**config.mk**
```make
export PLATFORM = ihp-sg13g2
export DESIGN_NAME = lbm_step_ctrl
export DESIGN_NICKNAME = d
export VERILOG_FILES = /design/src/rtl/lbm_step_ctrl.sv
export SDC_FILE = /design/constraint.sdc
export NUM_CORES = 1
export LEC_CHECK = 0
export BUFFER_PORTS_ARGS = -buffer_cell sg13g2_buf_2
export CAP_MARGIN = 15
export CORE_MARGIN = 20
export CORE_UTILIZATION = 50
export DETAILED_ROUTE_END_ITERATION = 6
export PLACE_DENSITY = 0.89
export SLEW_MARGIN = 20
export SYNTH_ARGS = -nofsm -noshare
export SYNTH_HDL_FRONTEND = slang
export SYNTH_SLANG_ARGS = --single-unit
export TNS_END_PERCENT = 10
```
**constraint.sdc**
```tcl
create_clock -name clk_in -period 4.3 [get_ports clk_in]
set_clock_uncertainty 0.2 [all_clocks]
set_input_delay 0.43 -clock clk_in [delete_from_list [all_inputs] [get_ports clk_in]]
set_output_delay 0.43 -clock clk_in [all_outputs]
set_load 0.02 [all_outputs]
```
**src/rtl/lbm_step_ctrl.sv**
```systemverilog
// D2Q9 lattice-Boltzmann step controller: lattice init, one-cell-per-clock collide pass, streamer handoff.
// Define LBM_BOUNCEBACK_EN to write reversed pre-collision populations for cells inside the obstacle rectangle.
module lbm_step_ctrl #(
  parameter int LAT_W    = 205,
  parameter int LAT_H    = 154,
  parameter int DW       = 8,
  parameter int RD_LAT   = 2,
  parameter int COLL_LAT = 4,
  parameter int OBS_X0   = 40,
  parameter int OBS_Y0   = 60,
  parameter int OBS_W    = 4,
  parameter int OBS_H    = 34,
  localparam int N       = LAT_W * LAT_H,
  localparam int ADDR_W  = $clog2(N)
) (
  input  logic              clk_in,
  input  logic              rst_n_in,
  input  logic [1:0]        sw_in,
  input  logic              step_in,
  input  logic              run_in,
  input  logic              init_in,
  output logic [ADDR_W-1:0] rd_addr_out,
  input  logic [9*DW-1:0]   rd_data_in,
  output logic [ADDR_W-1:0] wr_addr_out,
  output logic [9*DW-1:0]   wr_data_out,
  output logic              wr_en_out,
  output logic [9*DW-1:0]   coll_data_out,
  output logic              coll_valid_out,
  input  logic [9*DW-1:0]   coll_data_in,
  input  logic              coll_valid_in,
  output logic              stream_start_out,
  input  logic              stream_done_in,
  output logic              busy_out,
  output logic              step_done_out,
  output logic [31:0]       step_count_out,
  output logic [1:0]        dbg_state_out
);

  // Handshake: coll_valid_out/coll_valid_in and the stream start/done pulses are valid-only;
  // neither the collider nor the streamer can backpressure, so every asserted valid is consumed that cycle.
  typedef enum logic [1:0] {S_SETUP = 2'd0, S_WAIT = 2'd1, S_COLLIDE = 2'd2, S_STREAM = 2'd3} state_t;

  localparam logic [ADDR_W-1:0] LAST = ADDR_W'(N - 1);

  state_t              r_state, w_next;
  logic                r_step_q, w_step_rise;
  logic [ADDR_W-1:0]   r_rd_cnt, r_wr_cnt;
  logic                r_rd_active;
  logic [RD_LAT-1:0]   r_vld_pipe;
  logic                r_set_en;
  logic [ADDR_W-1:0]   r_set_addr;
  logic [9*DW-1:0]     r_set_data;
  logic [1:0]          r_sw, w_sw;
  logic                r_busy, r_stream_start, r_step_done;
  logic [31:0]         r_step_count;
  logic                w_coll_wr, w_go;
  logic [9*DW-1:0]     w_wr_word;

  function automatic logic [9*DW-1:0] init_word(input logic [1:0] sel);
    logic [DW-1:0] half;
    half = {1'b0, {(DW-1){1'b1}}};
    init_word = '0;
    for (int d = 0; d < 9; d++) begin
      case (sel)
        2'b00:   init_word[d*DW +: DW] = DW'(10);
        2'b01:   init_word[d*DW +: DW] = '0;
        2'b10:   init_word[d*DW +: DW] = half;
        default: init_word[d*DW +: DW] = (d == 3) ? half : DW'(15);
      endcase
    end
  endfunction

  always_ff @(posedge clk_in or negedge rst_n_in) begin
    if (!rst_n_in) r_state <= S_SETUP;
    else           r_state <= w_next;
  end

  always_comb begin
    w_next = r_state;
    case (r_state)
      S_SETUP:   if (r_wr_cnt == LAST) w_next = S_WAIT;
      S_WAIT: begin
        if (init_in)                   w_next = S_SETUP;
        else if (w_step_rise || run_in) w_next = S_COLLIDE;
      end
      S_COLLIDE: if (w_coll_wr && (r_wr_cnt == LAST)) w_next = S_STREAM;
      S_STREAM:  if (stream_done_in) w_next = S_WAIT;
      default:   w_next = S_SETUP;
    endcase
  end

  // sw_in is taken live on the first SETUP cycle and held for the rest of the pass.
  always_comb begin
    w_step_rise = step_in && !r_step_q;
    w_coll_wr   = (r_state == S_COLLIDE) && coll_valid_in;
    w_go        = (r_state == S_WAIT) && (w_next == S_COLLIDE);
    w_sw        = (r_wr_cnt == '0) ? sw_in : r_sw;
  end

  always_ff @(posedge clk_in or negedge rst_n_in) begin
    if (!rst_n_in) begin
      r_step_q       <= 1'b0;
      r_rd_cnt       <= '0;
      r_wr_cnt       <= '0;
      r_rd_active    <= 1'b0;
      r_vld_pipe     <= '0;
      r_set_en       <= 1'b0;
      r_set_addr     <= '0;
      r_set_data     <= '0;
      r_sw           <= '0;
      r_busy         <= 1'b0;
      r_stream_start <= 1'b0;
      r_step_done    <= 1'b0;
      r_step_count   <= '0;
    end else begin
      r_step_q       <= step_in;
      r_set_en       <= 1'b0;
      r_stream_start <= 1'b0;
      r_step_done    <= 1'b0;
      r_busy         <= (w_next != S_WAIT);
      r_vld_pipe[0]  <= r_rd_active;
      for (int i = 1; i < RD_LAT; i++) r_vld_pipe[i] <= r_vld_pipe[i-1];
      case (r_state)
        S_SETUP: begin
          r_set_en   <= 1'b1;
          r_set_addr <= r_wr_cnt;
          r_set_data <= init_word(w_sw);
          if (r_wr_cnt == '0) r_sw <= sw_in;
          r_wr_cnt   <= (r_wr_cnt == LAST) ? '0 : r_wr_cnt + 1'b1;
        end
        S_WAIT: begin
          if (w_go) begin
            r_rd_active <= 1'b1;
            r_rd_cnt    <= '0;
            r_wr_cnt    <= '0;
          end
        end
        S_COLLIDE: begin
          if (r_rd_active) begin
            if (r_rd_cnt == LAST) begin
              r_rd_active <= 1'b0;
              r_rd_cnt    <= '0;
            end else begin
              r_rd_cnt <= r_rd_cnt + 1'b1;
            end
          end
          if (w_coll_wr) r_wr_cnt <= (r_wr_cnt == LAST) ? '0 : r_wr_cnt + 1'b1;
          if (w_next == S_STREAM) r_stream_start <= 1'b1;
        end
        S_STREAM: begin
          if (stream_done_in) begin
            r_step_count <= r_step_count + 32'd1;
            r_step_done  <= 1'b1;
          end
        end
        default: ;
      endcase
    end
  end

`ifdef LBM_BOUNCEBACK_EN
  localparam int XW = (LAT_W > 1) ? $clog2(LAT_W) : 1;
  localparam int YW = (LAT_H > 1) ? $clog2(LAT_H) : 1;

  logic [9*DW-1:0] r_dly [COLL_LAT];
  logic [XW-1:0]   r_x;
  logic [YW-1:0]   r_y;
  logic            w_obs;
  logic [9*DW-1:0] w_rev;

  // Pre-collision data travels beside the collider so it lines up with coll_valid_in.
  always_ff @(posedge clk_in or negedge rst_n_in) begin
    if (!rst_n_in) begin
      for (int i = 0; i < COLL_LAT; i++) r_dly[i] <= '0;
      r_x <= '0;
      r_y <= '0;
    end else begin
      r_dly[0] <= coll_data_out;
      for (int i = 1; i < COLL_LAT; i++) r_dly[i] <= r_dly[i-1];
      if (w_go) begin
        r_x <= '0;
        r_y <= '0;
      end else if (w_coll_wr) begin
        if (r_x == XW'(LAT_W - 1)) begin
          r_x <= '0;
          r_y <= (r_y == YW'(LAT_H - 1)) ? '0 : r_y + 1'b1;
        end else begin
          r_x <= r_x + 1'b1;
        end
      end
    end
  end

  always_comb begin
    w_rev = '0;
    for (int d = 0; d < 9; d++)
      w_rev[d*DW +: DW] = r_dly[COLL_LAT-1][((d == 0) ? 0 : ((d + 3) % 8) + 1)*DW +: DW];
    w_obs = (int'(r_x) >= OBS_X0) && (int'(r_x) < OBS_X0 + OBS_W) &&
            (int'(r_y) >= OBS_Y0) && (int'(r_y) < OBS_Y0 + OBS_H);
  end

  assign w_wr_word = w_obs ? w_rev : coll_data_in;
`else
  assign w_wr_word = coll_data_in;
`endif

  assign rd_addr_out      = r_rd_cnt;
  assign coll_valid_out   = r_vld_pipe[RD_LAT-1];
  assign coll_data_out    = coll_valid_out ? rd_data_in : '0;
  assign wr_en_out        = r_set_en | w_coll_wr;
  assign wr_addr_out      = r_set_en ? r_set_addr : (w_coll_wr ? r_wr_cnt : '0);
  assign wr_data_out      = r_set_en ? r_set_data : (w_coll_wr ? w_wr_word : '0);
  assign stream_start_out = r_stream_start;
  assign busy_out         = r_busy | r_set_en;
  assign step_done_out    = r_step_done;
  assign step_count_out   = r_step_count;
  assign dbg_state_out    = r_state;

endmodule

```
==> parameters.txt, run 1 <==
Parameter                              Value

Global routing
  Total track usage    0.123
  Global-route wire length before repair    roughly 45000 um
  Antenna violations before repair    0
  Via count of the first global-routing pass    between 5000 and 6000
  Maximum number of pins on one net before global-route repair    17
  Total grt overflow    0

Synthesis
  Cell with the most instances after synthesis    sg13g2_dfrbpq_1
  Sequential area share after synthesis    0.446
  Library cell with the largest summed area after synthesis    sg13g2_dfrbpq_1
  Area of the mapped netlist    between 10000 and 15000 um2
  Dominant cells by area after synthesis    sg13g2_dfrbpq_1 (45%), sg13g2_a21o_1 (9.5%), sg13g2_and2_1 (8.2%)
  Gate count of the mapped netlist    623
  Commonest cells in the synthesized netlist    sg13g2_dfrbpq_1 (91), sg13g2_and2_1 (90), sg13g2_a21o_1 (75)
  Average cell area after synthesis    between 15 and 20 um2
  Synthesized Nets    776
  Fraction of synthesized cell area taken by the top area cell type    0.446
  Number of library cell types mapped by synthesis    33
  Count of warnings emitted by yosys    1
  Primary flip-flop cell chosen by synthesis mapping    sg13g2_dfrbpq_1
  Register bit count reported by yosys    around 90

STA
  Worst-margin pin slew    around 440 ps
  Min Clock Period, post-route    about 2700 ps
  Total count of max-transition violations in the final report    0
  Number of setup violations in the final report    0
  Worst hold slack across all endpoints    about 35 ps
  Fraction of the cycle the final worst path needs    0.631
  Sum of negative setup slack    0 ps
  Rel. slew slack    0.825
  Fmax achieved    369 MHz
  Pins over their fanout limit    1
  Unrepaired setup endpoints after global routing    no
  Final hold violations    0

Floorplan
  Number of tapcells    0
  Core ar.    19200 um2
  Die width    between 150 and 200 um
  Floorplan die area    around 33000 um2
  Starting density of the core    0.521
  Std-Cell Rows    36
  I/O pin cnt    ~370
  Vertical extent of the die    between 150 and 200 um

Drt
  Metal4 layer wire length in the routed design    997 um
  Vias per cell    approximately 5.8
  Number of nets with antenna violations after routing    0
  Metal3 wire length    14000 um
  Routed WL    roughly 31000 um
  Wire length on Metal2    16200 um
  Iteration-0 DRC count of the detailed router    about 440
  DR WL/cell    just over 30 um
  Number of detailed-route iterations in the first pass    4
  Post-detailed-route DRC marker count    0
  Highest routed layer    Metal5
  Vias    5854

Setup path
  Launching element of the worst setup path    dbg_state_out[1]
  Most frequent CP cell    sg13g2_buf_1
  Slowest cell delay on critical path    roughly 250 ps
  Critical path peak fanout    8
  Number of buffer and inverter stages on the critical path    5
  R2R depth    6
  Crit path capture    wr_data_out[35]
  Reg-to-reg critical path startpoint    step_count_out[0]
  Slowest cell on crit path    sg13g2_nor2_1
  R2r setup slk    about 2500 ps
  Cell type group with the largest total delay on the critical path    buffers and inverters
  Critical path required time    3670 ps
  Endpoint of the worst register-to-register path    step_count_out[28]
  Critical Path End Type    primary output
  Stages on the worst setup path    9
  Ordered list of cells on the worst path    nor2b_1 -> nand2_1 -> nor2_1 -> buf_1 -> buf_1 -> buf_1 -> buf_1 -> a21o_1 -> buf_2
  Path type of the worst setup path    flop to primary output
  Kind of start point of the critical path    flop
  Arrival @ worst endpoint    ~2100 ps

CTS
  Post-CTS Setup Inserts    0
  Number of levels the H-tree was split into    4
  Sinks on Clock Net    91
  Worst-skew pair later-pin latency    290 ps
  Buffer type at the clock tree root    sg13g2_buf_8
  Buffers from clock root to sink, at most    2
  Number of buffers inserted during clock tree synthesis    17
  Worst-path clk slew    around 30 ps
  Clock tree from TritonCTS    done
  CTS-repair resized insts    0

Place
  Count of port buffers added during placement    about 370
  HPWL after DPL    26700 um
  Final Wtd Congestion    approximately 0.72
  Post-detailed-placement cell area    around 13000 um2

Run
  Max-cap violation count    0

Worst hold path
  Path type of the worst min-delay path    input pin to flop

Power
  Gate power share    0.318
  Share of power burned in the clock network    0.251
  Total power density per cell area    ~230 nW/um2
  Largest vdd supply drop    2.82 mV
  Static Leak    431 nW
  Total net switching power    around 940 uW
  Switching share of total power    0.291
  Cell internal pwr    2.29 mW
  Sequential power share    0.431

Outcome
  Status    complete, but fails checks
  Failing checks    fanout limit

Finish
  Sequential standard cell area    roughly 4500 um2
  Area taken by multi-input logic gates    around 4800 um2
  Count of inserted antenna diode cells    0
  Final instance area    14000 um2
  Number of filler instances in the final layout    901
  Share of layout cells above drive strength 1    0.382
  Area added between synthesis and finish    39.8%
  Final-stage net count    1167
  Final core utilization    0.728
[registers in the layout (all words and copies together) (netlist names)]
signal / count
r_vld_pipe: 2
stream_start_out: 1
step_done_out: 1
dbg_state_out: 2
r_set_en: 1
r_sw: 2
r_busy: 1
r_set_data: 2
r_set_addr: 15
r_wr_cnt: 15
r_rd_active: 1
rd_addr_out: 15
r_step_q: 1
step_count_out: 32
[layer usage]
metal,track usage,vias to the layer above
Metal5,0,-
Metal4,0.00149,6
Metal3,0.196,173
Metal2,0.307,2701
Metal1,-,2974
[final cells by class]
class	count	share of cell area
inverters	31	0.0121
flip-flops and latches	91	0.319
clock buffers	17	0.0536
clock inverters	5	0.00195
multi-input cells	445	0.344
repair buffers	428	0.270
[how the worst min path moves through the flow]
| stage | start | to | slack, ps | cells past startpoint |
|---|---|---|---|---|
| floorplan | r_vld_pipe[0] | r_vld_pipe[1] | -20 | 0 |
| global placement | r_vld_pipe[0] | r_vld_pipe[1] | -10 | 0 |
| detailed placement | r_vld_pipe[0] | r_vld_pipe[1] | -9 | 0 |
| CTS | step_in | r_step_q | 20 | 1 |
| global route | step_in | r_step_q | 10 | 1 |
| finish | step_in | r_step_q | 40 | 1 |
[stage by stage]
| stage | setup WS [ps] | power (mW) | cells |
|---|---|---|---|
| 3_5_place_dp | 1860 | 2.42 | 994 |
| 5_1_grt | 1340 | 3.36 | 1017 |
| 3_3_place_gp | 1920 | 2.41 | 994 |
| 2_1_floorplan | 2530 | 2.00 | 623 |
| 6_report | 1590 | 3.23 | 1017 |
| 4_1_cts | 1590 | 3.24 | 1017 |
[logic make-up (layout without fill, tap and decap cells)]
kind of cell / Yosys count / after routing / share of synthesized area
xor+xnor: 39 / 39 / 0.0566
compound gates: 131 / 131 / 0.150
flops: 91 / 91 / 0.446
simple gates: 257 / 257 / 0.241
mux: 18 / 18 / 0.0326
buf+inv: 87 / 481 / 0.0742
[placed cells by master, fill, tap and decap left out, types with 2 or more instances in the layout]
master,count
sg13g2_xor2_1,12
sg13g2_inv_1,36
sg13g2_nand2b_1,3
sg13g2_and2_1,90
sg13g2_nor3_2,2
sg13g2_nand3b_1,4
sg13g2_nor2_1,26
sg13g2_or3_1,7
sg13g2_nor2b_1,2
sg13g2_dfrbpq_1,91
sg13g2_nand2_1,34
sg13g2_nor4_1,10
sg13g2_xnor2_1,27
sg13g2_mux2_1,18
sg13g2_a21oi_1,14
sg13g2_a21oi_2,3
sg13g2_o21ai_1,24
sg13g2_nand4_1,20
sg13g2_or4_1,2
sg13g2_a21o_1,75
sg13g2_and3_1,6
sg13g2_buf_2,365
sg13g2_and4_1,5
sg13g2_or2_1,5
sg13g2_buf_1,62
sg13g2_nand3_1,28
sg13g2_a22oi_1,15
sg13g2_nor3_1,11
sg13g2_buf_16,16
[power by group through the flow]
stage	sequential [mW]	clock, mW	combinational (mW)
floorplan	1.38	0	0.620
global placement	1.40	0	1.01
detailed placement	1.40	0	1.02
CTS	1.39	0.822	1.03
global route	1.41	0.856	1.09
finish	1.39	0.812	1.03
[repair_timing]
action / 4_1_cts / 5_1_grt
hold endpoints to repair: 1 / 0
hold buffers: 1 / 0
endpoints found under the setup margin: 0 / 0
No activity file was read; power rests on OpenSTA's default activity.
==> inputs of run 2 (changes only) <==
--- a/config.mk
+++ b/config.mk
@@ -8,9 +8,9 @@
 export BUFFER_PORTS_ARGS = -buffer_cell sg13g2_buf_2
 export CAP_MARGIN = 15
 export CORE_MARGIN = 20
-export CORE_UTILIZATION = 50
+export CORE_UTILIZATION = 46
 export DETAILED_ROUTE_END_ITERATION = 6
-export PLACE_DENSITY = 0.89
+export PLACE_DENSITY = 0.82
 export SLEW_MARGIN = 20
 export SYNTH_ARGS = -nofsm -noshare
 export SYNTH_HDL_FRONTEND = slang
==> constraint.sdc (replaced) <==
create_clock -name clk_in -period 2.8 [get_ports clk_in]
set_clock_uncertainty 0.2 [all_clocks]
set_input_delay 0.28 -clock clk_in [delete_from_list [all_inputs] [get_ports clk_in]]
set_output_delay 0.28 -clock clk_in [all_outputs]
set_load 0.02 [all_outputs]
==> run 2 against run 1 <==
  * The run still ends with fanout limit unresolved
  * Cell count increased by 0.59%
  * Hold slack got worse by 15 ps
  * Wire length decreased by 1.9%
  * Global-route usage decreased by 0.97 points
  * Register-to-register slack got worse by 1500 ps
  * Total power increased by 53%
  * Clock power increased by 55%
  * Critical path depth decreased by 1
  * Largest cell class unchanged
  * Largest power group unchanged
==> parameters.txt, run 2 (synthesized netlist as in run 1, its figures left out) <==
Parameter                              Value

Outcome
  Status    complete, but fails checks
  Failing checks    fanout limit

STA
  Fraction of the cycle the final worst path needs    0.846
  Worst-margin pin slew    about 370 ps
  Pins over their fanout limit    1
  Rel. slew slack    0.852
  Sum of negative setup slack    0 ps
  Final setup slack of the worst path    430 ps
  Min Clock Period, post-route    between 2000 and 2500 ps
  Worst hold slack across all endpoints    approximately 21 ps
  Fmax achieved    roughly 420 MHz
  Unrepaired setup endpoints after global routing    no
  Number of setup violations in the final report    0
  Final hold violations    0
  Total count of max-transition violations in the final report    0

CTS
  Sinks on Clock Net    between 90 and 100
  Buffers from clock root to sink, at most    2
  Worst-skew pair later-pin latency    290 ps
  Number of levels the H-tree was split into    4
  Worst-path clk slew    30 ps
  Clock tree from TritonCTS    done
  Number of buffers inserted during clock tree synthesis    17
  Buffer type at the clock tree root    sg13g2_buf_8
  CTS-repair resized insts    0

Finish
  Flip-flop count of the largest register, all copies and words added    32
  Count of inserted antenna diode cells    0
  Most common cell after layout, fill and taps aside    sg13g2_buf_2
  Non-filler cells, final    1023
  Final-stage net count    around 1200
  Highest-count cells in the layout ignoring fill and taps    sg13g2_buf_2 (368), sg13g2_dfrbpq_1 (91), sg13g2_and2_1 (90), sg13g2_a21o_1 (75), sg13g2_buf_1 (63)
  Final instance area    ~14000 um2
  Area added between synthesis and finish    40.5%
  Share of layout cells above drive strength 1    0.383
  Final core utilization    0.666

Floorplan
  Core ar.    roughly 21000 um2
  I/O pin cnt    366
  Number of tapcells    0
  Floorplan die area    35200 um2
  Vertical extent of the die    roughly 190 um
  Die width    187 um
  Starting density of the core    0.474
  Std-Cell Rows    38

Global routing
  Global-route wire length before repair    about 45000 um
  Total track usage    0.113
  Via count of the first global-routing pass    5668
  Total grt overflow    0
  Maximum number of pins on one net before global-route repair    17
  Antenna violations before repair    0

Setup path
  Arrival @ worst endpoint    about 1900 ps
  Critical path required time    ~2300 ps
  Kind of start point of the critical path    flop
  Path type of the worst setup path    flop to primary output
  Critical Path End Type    primary output
  Critical path peak fanout    8

Worst hold path
  Path type of the worst min-delay path    input pin to flop

Drt
  Iteration-0 DRC count of the detailed router    360
  Vias per cell    ~5.7
  Number of detailed-route iterations in the first pass    4
  Vias    about 6000
  Post-detailed-route DRC marker count    0
  Routed WL    about 31000 um
  Number of nets with antenna violations after routing    0
  DR WL/cell    between 20 and 30 um

Power
  Largest vdd supply drop    approximately 4.7 mV
  Total power density per cell area    about 350 nW/um2
  Sum of internal, switching and leakage power    between 4 and 5 mW
  Static Leak    ~540 nW

Place
  Number of instances in the placed design    around 1000
  Count of port buffers added during placement    365
  HPWL after DPL    roughly 26000 um
  Worst slack after detailed placement    737 ps
  Post-detailed-placement cell area    roughly 13000 um2
  Final Wtd Congestion    around 0.73

Run
  Max-cap violation count    0
[run 2: timing repair]
item,CTS,global route
hold endpoints to repair,2,1
endpoints found under the setup margin,0,0
setup buffers,0,0
hold buffers,2,1
[run 2: worst paths after layout]
path	startpoint	end	slack [ps]	cells past startpoint
worst min register to register	r_rd_active	r_vld_pipe[0]	50	0
min in group asynchronous	rst_n_in	stream_start_out	380	2
max in group asynchronous	rst_n_in	r_vld_pipe[0]	1330	5
worst max register to register	step_count_out[0]	step_count_out[28]	1040	6
worst min-delay path	coll_valid_in	stream_start_out	20	3
worst max-delay path	dbg_state_out[1]	wr_data_out[7]	430	8
[run 2: critical path, stage by stage, from the launching register on]
cell	delay, ps
sg13g2_dfrbpq_1	220
sg13g2_nor2b_1	200
sg13g2_nand2_1	160
sg13g2_nor2_1	280
sg13g2_buf_1	190
sg13g2_buf_1	160
sg13g2_buf_1	170
sg13g2_and2_1	120
sg13g2_buf_2	100
[run 2: layout make-up]
| cell class | instances | area, um2 |
|---|---|---|
| fillers | 1064 | 7040 |
| flip-flops and latches | 91 | 4460 |
| inverters | 31 | 169 |
| clock buffers | 17 | 749 |
| clock inverters | 5 | 27.2 |
| repair buffers | 434 | 3840 |
| multi-input cells | 445 | 4810 |
[run 2: report_power, final]
group	switching, mW	internal (mW)	total (mW)
combinational	0.901	0.660	1.56
clock	0.398	0.860	1.26
sequential	0.134	2.00	2.14
[run 2: routing by layer]
| metal | vias to the layer above | routed length [um] | track usage |
|---|---|---|---|
| Metal1 | 2993 | - | - |
| Metal4 | 0 | 746 | 0.00214 |
| Metal3 | 140 | 14200 | 0.184 |
| Metal5 | - | 0 | 0 |
| Metal2 | 2725 | 15700 | 0.277 |
==> inputs of run 3 (changes only) <==
--- a/config.mk
+++ b/config.mk
@@ -5,12 +5,13 @@
 export SDC_FILE = /design/constraint.sdc
 export NUM_CORES = 1
 export LEC_CHECK = 0
+export ABC_AREA = 1
 export BUFFER_PORTS_ARGS = -buffer_cell sg13g2_buf_2
 export CAP_MARGIN = 15
 export CORE_MARGIN = 20
-export CORE_UTILIZATION = 46
+export CORE_UTILIZATION = 41
 export DETAILED_ROUTE_END_ITERATION = 6
-export PLACE_DENSITY = 0.82
+export PLACE_DENSITY = 0.78
 export SLEW_MARGIN = 20
 export SYNTH_ARGS = -nofsm -noshare
 export SYNTH_HDL_FRONTEND = slang
==> constraint.sdc (replaced) <==
create_clock -name clk_in -period 1.95 [get_ports clk_in]
set_clock_uncertainty 0.2 [all_clocks]
set_input_delay 0.195 -clock clk_in [delete_from_list [all_inputs] [get_ports clk_in]]
set_output_delay 0.195 -clock clk_in [all_outputs]
set_load 0.02 [all_outputs]
==> run 3 against run 2 <==
  * The run still ends with fanout limit unresolved
  * Flip-flop and latch count did not move
  * Critical path depth rose by 2
  * Register-to-register slack got worse by 860 ps
  * Non-clock buffer count rose by 13
  * Area after synthesis fell by 2.4%
==> parameters.txt, run 3 <==
Parameter                              Value

Drt
  Number of nets with antenna violations after routing    0
  Metal3 wire length    ~16000 um
  DR WL/cell    26.6 um
  Wire length on Metal2    15200 um
  Routed WL    roughly 33000 um
  Vias    6371
  Vias per cell    5.22
  Highest routed layer    Metal4
  Iteration-0 DRC count of the detailed router    approximately 310
  Number of detailed-route iterations in the first pass    4
  Metal4 layer wire length in the routed design    between 1000 and 1500 um
  Post-detailed-route DRC marker count    0

Place
  Number of instances in the placed design    around 1200
  Worst slack after detailed placement    ~85 ps
  Final Wtd Congestion    about 0.6
  Count of port buffers added during placement    about 370
  HPWL after DPL    28200 um

CTS
  Worst-path clk slew    ~30 ps
  Number of buffers inserted during clock tree synthesis    17
  Buffers from clock root to sink, at most    2
  Number of levels the H-tree was split into    4
  Worst-skew pair later-pin latency    ~300 ps
  Buffer type at the clock tree root    sg13g2_buf_8
  Sinks on Clock Net    between 90 and 100
  Clock tree from TritonCTS    done

Synthesis
  Cell with the most instances after synthesis    sg13g2_inv_1
  Synthesized Nets    between 900 and 1000
  Average cell area after synthesis    between 10 and 15 um2
  Area of the mapped netlist    ~10000 um2
  Count of warnings emitted by yosys    1
  Sequential area share after synthesis    0.457
  Fraction of synthesized cell area taken by the top area cell type    0.457
  Dominant cells by area after synthesis    sg13g2_dfrbpq_1 (46%), sg13g2_inv_1 (11%), sg13g2_nand2_1 (9.1%)
  Library cell with the largest summed area after synthesis    sg13g2_dfrbpq_1
  Gate count of the mapped netlist    just under 800
  Register bit count reported by yosys    91
  Number of library cell types mapped by synthesis    26
  Primary flip-flop cell chosen by synthesis mapping    sg13g2_dfrbpq_1
  Commonest cells in the synthesized netlist    sg13g2_inv_1 (206), sg13g2_nand2_1 (123), sg13g2_o21ai_1 (94)

Floorplan
  Vertical extent of the die    194 um
  Starting density of the core    0.419
  Std-Cell Rows    40
  Floorplan die area    about 38000 um2
  I/O pin cnt    366
  Die width    a little under 200 um
  Core ar.    23300 um2
  Number of tapcells    0

Setup path
  Arrival @ worst endpoint    about 1500 ps
  Critical Path End Type    primary output
  Critical path peak fanout    8
  Path type of the worst setup path    flop to primary output
  Kind of start point of the critical path    flop
  Critical path required time    around 1600 ps

Finish
  Area added between synthesis and finish    47.4%
  Area taken by multi-input logic gates    a little under 4000 um2
  Sequential standard cell area    4460 um2
  Count of inserted antenna diode cells    0
  Final-stage net count    about 1400
  Share of layout cells above drive strength 1    0.338
  Highest-count cells in the layout ignoring fill and taps    sg13g2_buf_2 (376), sg13g2_inv_1 (210), sg13g2_nand2_1 (121), sg13g2_o21ai_1 (94), sg13g2_dfrbpq_1 (89)
  Flip-flop count of the largest register, all copies and words added    32
  Most common cell after layout, fill and taps aside    sg13g2_buf_2
  Number of filler instances in the final layout    roughly 1300
  Non-filler cells, final    between 1000 and 1500

STA
  Final setup slack of the worst path    between 90 and 100 ps
  Unrepaired setup endpoints after global routing    yes
  Fmax achieved    538 MHz
  Total count of max-transition violations in the final report    0
  Rel. slew slack    0.856
  Sum of negative setup slack    0 ps
  Fraction of the cycle the final worst path needs    0.953
  Worst-margin pin slew    360 ps
  Number of setup violations in the final report    0
  Final hold violations    0
  Pins over their fanout limit    1
  Worst hold slack across all endpoints    approximately 8.6 ps
  Min Clock Period, post-route    roughly 1900 ps

Power
  Largest vdd supply drop    around 11 mV
  Static Leak    652 nW
  Sum of internal, switching and leakage power    6.61 mW
  Total power density per cell area    between 400 and 500 nW/um2

Global routing
  Total grt overflow    0
  Antenna violations before repair    0
  Total track usage    0.109
  Global-route wire length before repair    around 45000 um
  Maximum number of pins on one net before global-route repair    17
  Via count of the first global-routing pass    between 6000 and 7000

Worst hold path
  Path type of the worst min-delay path    flop to flop

Outcome
  Status    complete, but fails checks
  Failing checks    fanout limit

Run
  Max-cap violation count    0
==> run 3: cell count changes after synthesis, moves of 14 or more <==
cell and delta:
sg13g2_nand2_1 +89, sg13g2_buf_2 -14, sg13g2_and2_1 -89, sg13g2_o21ai_1 +70, sg13g2_inv_1 +175, sg13g2_nor2_1 +38, sg13g2_a21oi_1 +18, sg13g2_nand3_1 -14
sg13g2_mux2_1 -18, sg13g2_nor2b_1 +19, sg13g2_nor3_1 +16, sg13g2_a21o_1 -74
==> run 3: kinds of logic (layout without fill, tap and decap cells) <==
kind of cell,Yosys count,count (layout),synth area share
xor+xnor,23,23,0.0342
compound gates,132,132,0.124
buf+inv,240,685,0.142
simple gates,289,289,0.243
flops,91,91,0.457
==> run 3: power by group <==
group / internal (mW) / total (mW) / switching [mW]
clock: 1.29 / 1.88 / 0.584
sequential: 3.03 / 3.23 / 0.196
combinational: 0.588 / 1.50 / 0.914
==> run 3: metrics by stage <==
| stage | util | area (um2) |
|---|---|---|
| 6_report | 0.618 | 14400 |
| 5_1_grt | 0.618 | 14400 |
| 4_1_cts | 0.614 | 14300 |
| 3_5_place_dp | 0.573 | 13400 |
| 3_3_place_gp | 0.573 | 13400 |
| 2_1_floorplan | - | 9770 |
==> run 3: final timing paths <==
check / cells past startpoint / end / startpoint / slack (ps)
setup reg to reg: 12 / rd_addr_out[14] / rd_addr_out[1] / 180
min in group asynchronous: 2 / r_wr_cnt[4] / rst_n_in / 60
setup / recovery: 10 / wr_data_out[46] / dbg_state_out[1] / 90
hold / removal: 0 / r_vld_pipe[0] / r_rd_active / 9
hold reg to reg: 0 / r_vld_pipe[0] / r_rd_active / 9
max in group asynchronous: 4 / stream_start_out / rst_n_in / 1070
==> run 3: per-layer routing <==
metal / track usage / vias up
Metal5: 0 / -
Metal4: 0.00693 / 0
Metal3: 0.179 / 179
Metal2: 0.260 / 2884
Metal1: - / 3308
==> run 3: worst max-delay path, stage by stage (launching register included) <==
cell and delay [ps]:
sg13g2_dfrbpq_2 220, sg13g2_inv_1 70, sg13g2_nor2_2 80, sg13g2_inv_2 50, sg13g2_nor2_2 100, sg13g2_nand2_2 70
sg13g2_buf_4 100, sg13g2_buf_2 110, sg13g2_buf_4 100, sg13g2_o21ai_1 130, sg13g2_buf_2 140
==> run 3: cell type report <==
type	instances	area share
Clock inverter	5	0.00189
Timing Repair Buffer	447	0.279
Inverter	206	0.0780
Clock buffer	27	0.0571
Multi-Input combinational cell	444	0.274
Sequential cell	91	0.310
==> run 3: timing repair <==
item | CTS | global route
endpoints found under the setup margin | 56 | 55
resized for setup | 5 | 11
hold buffers | 6 | 0
pin swaps | 0 | 5
setup buffers | 0 | 5
endpoints found under the hold margin | 6 | 0
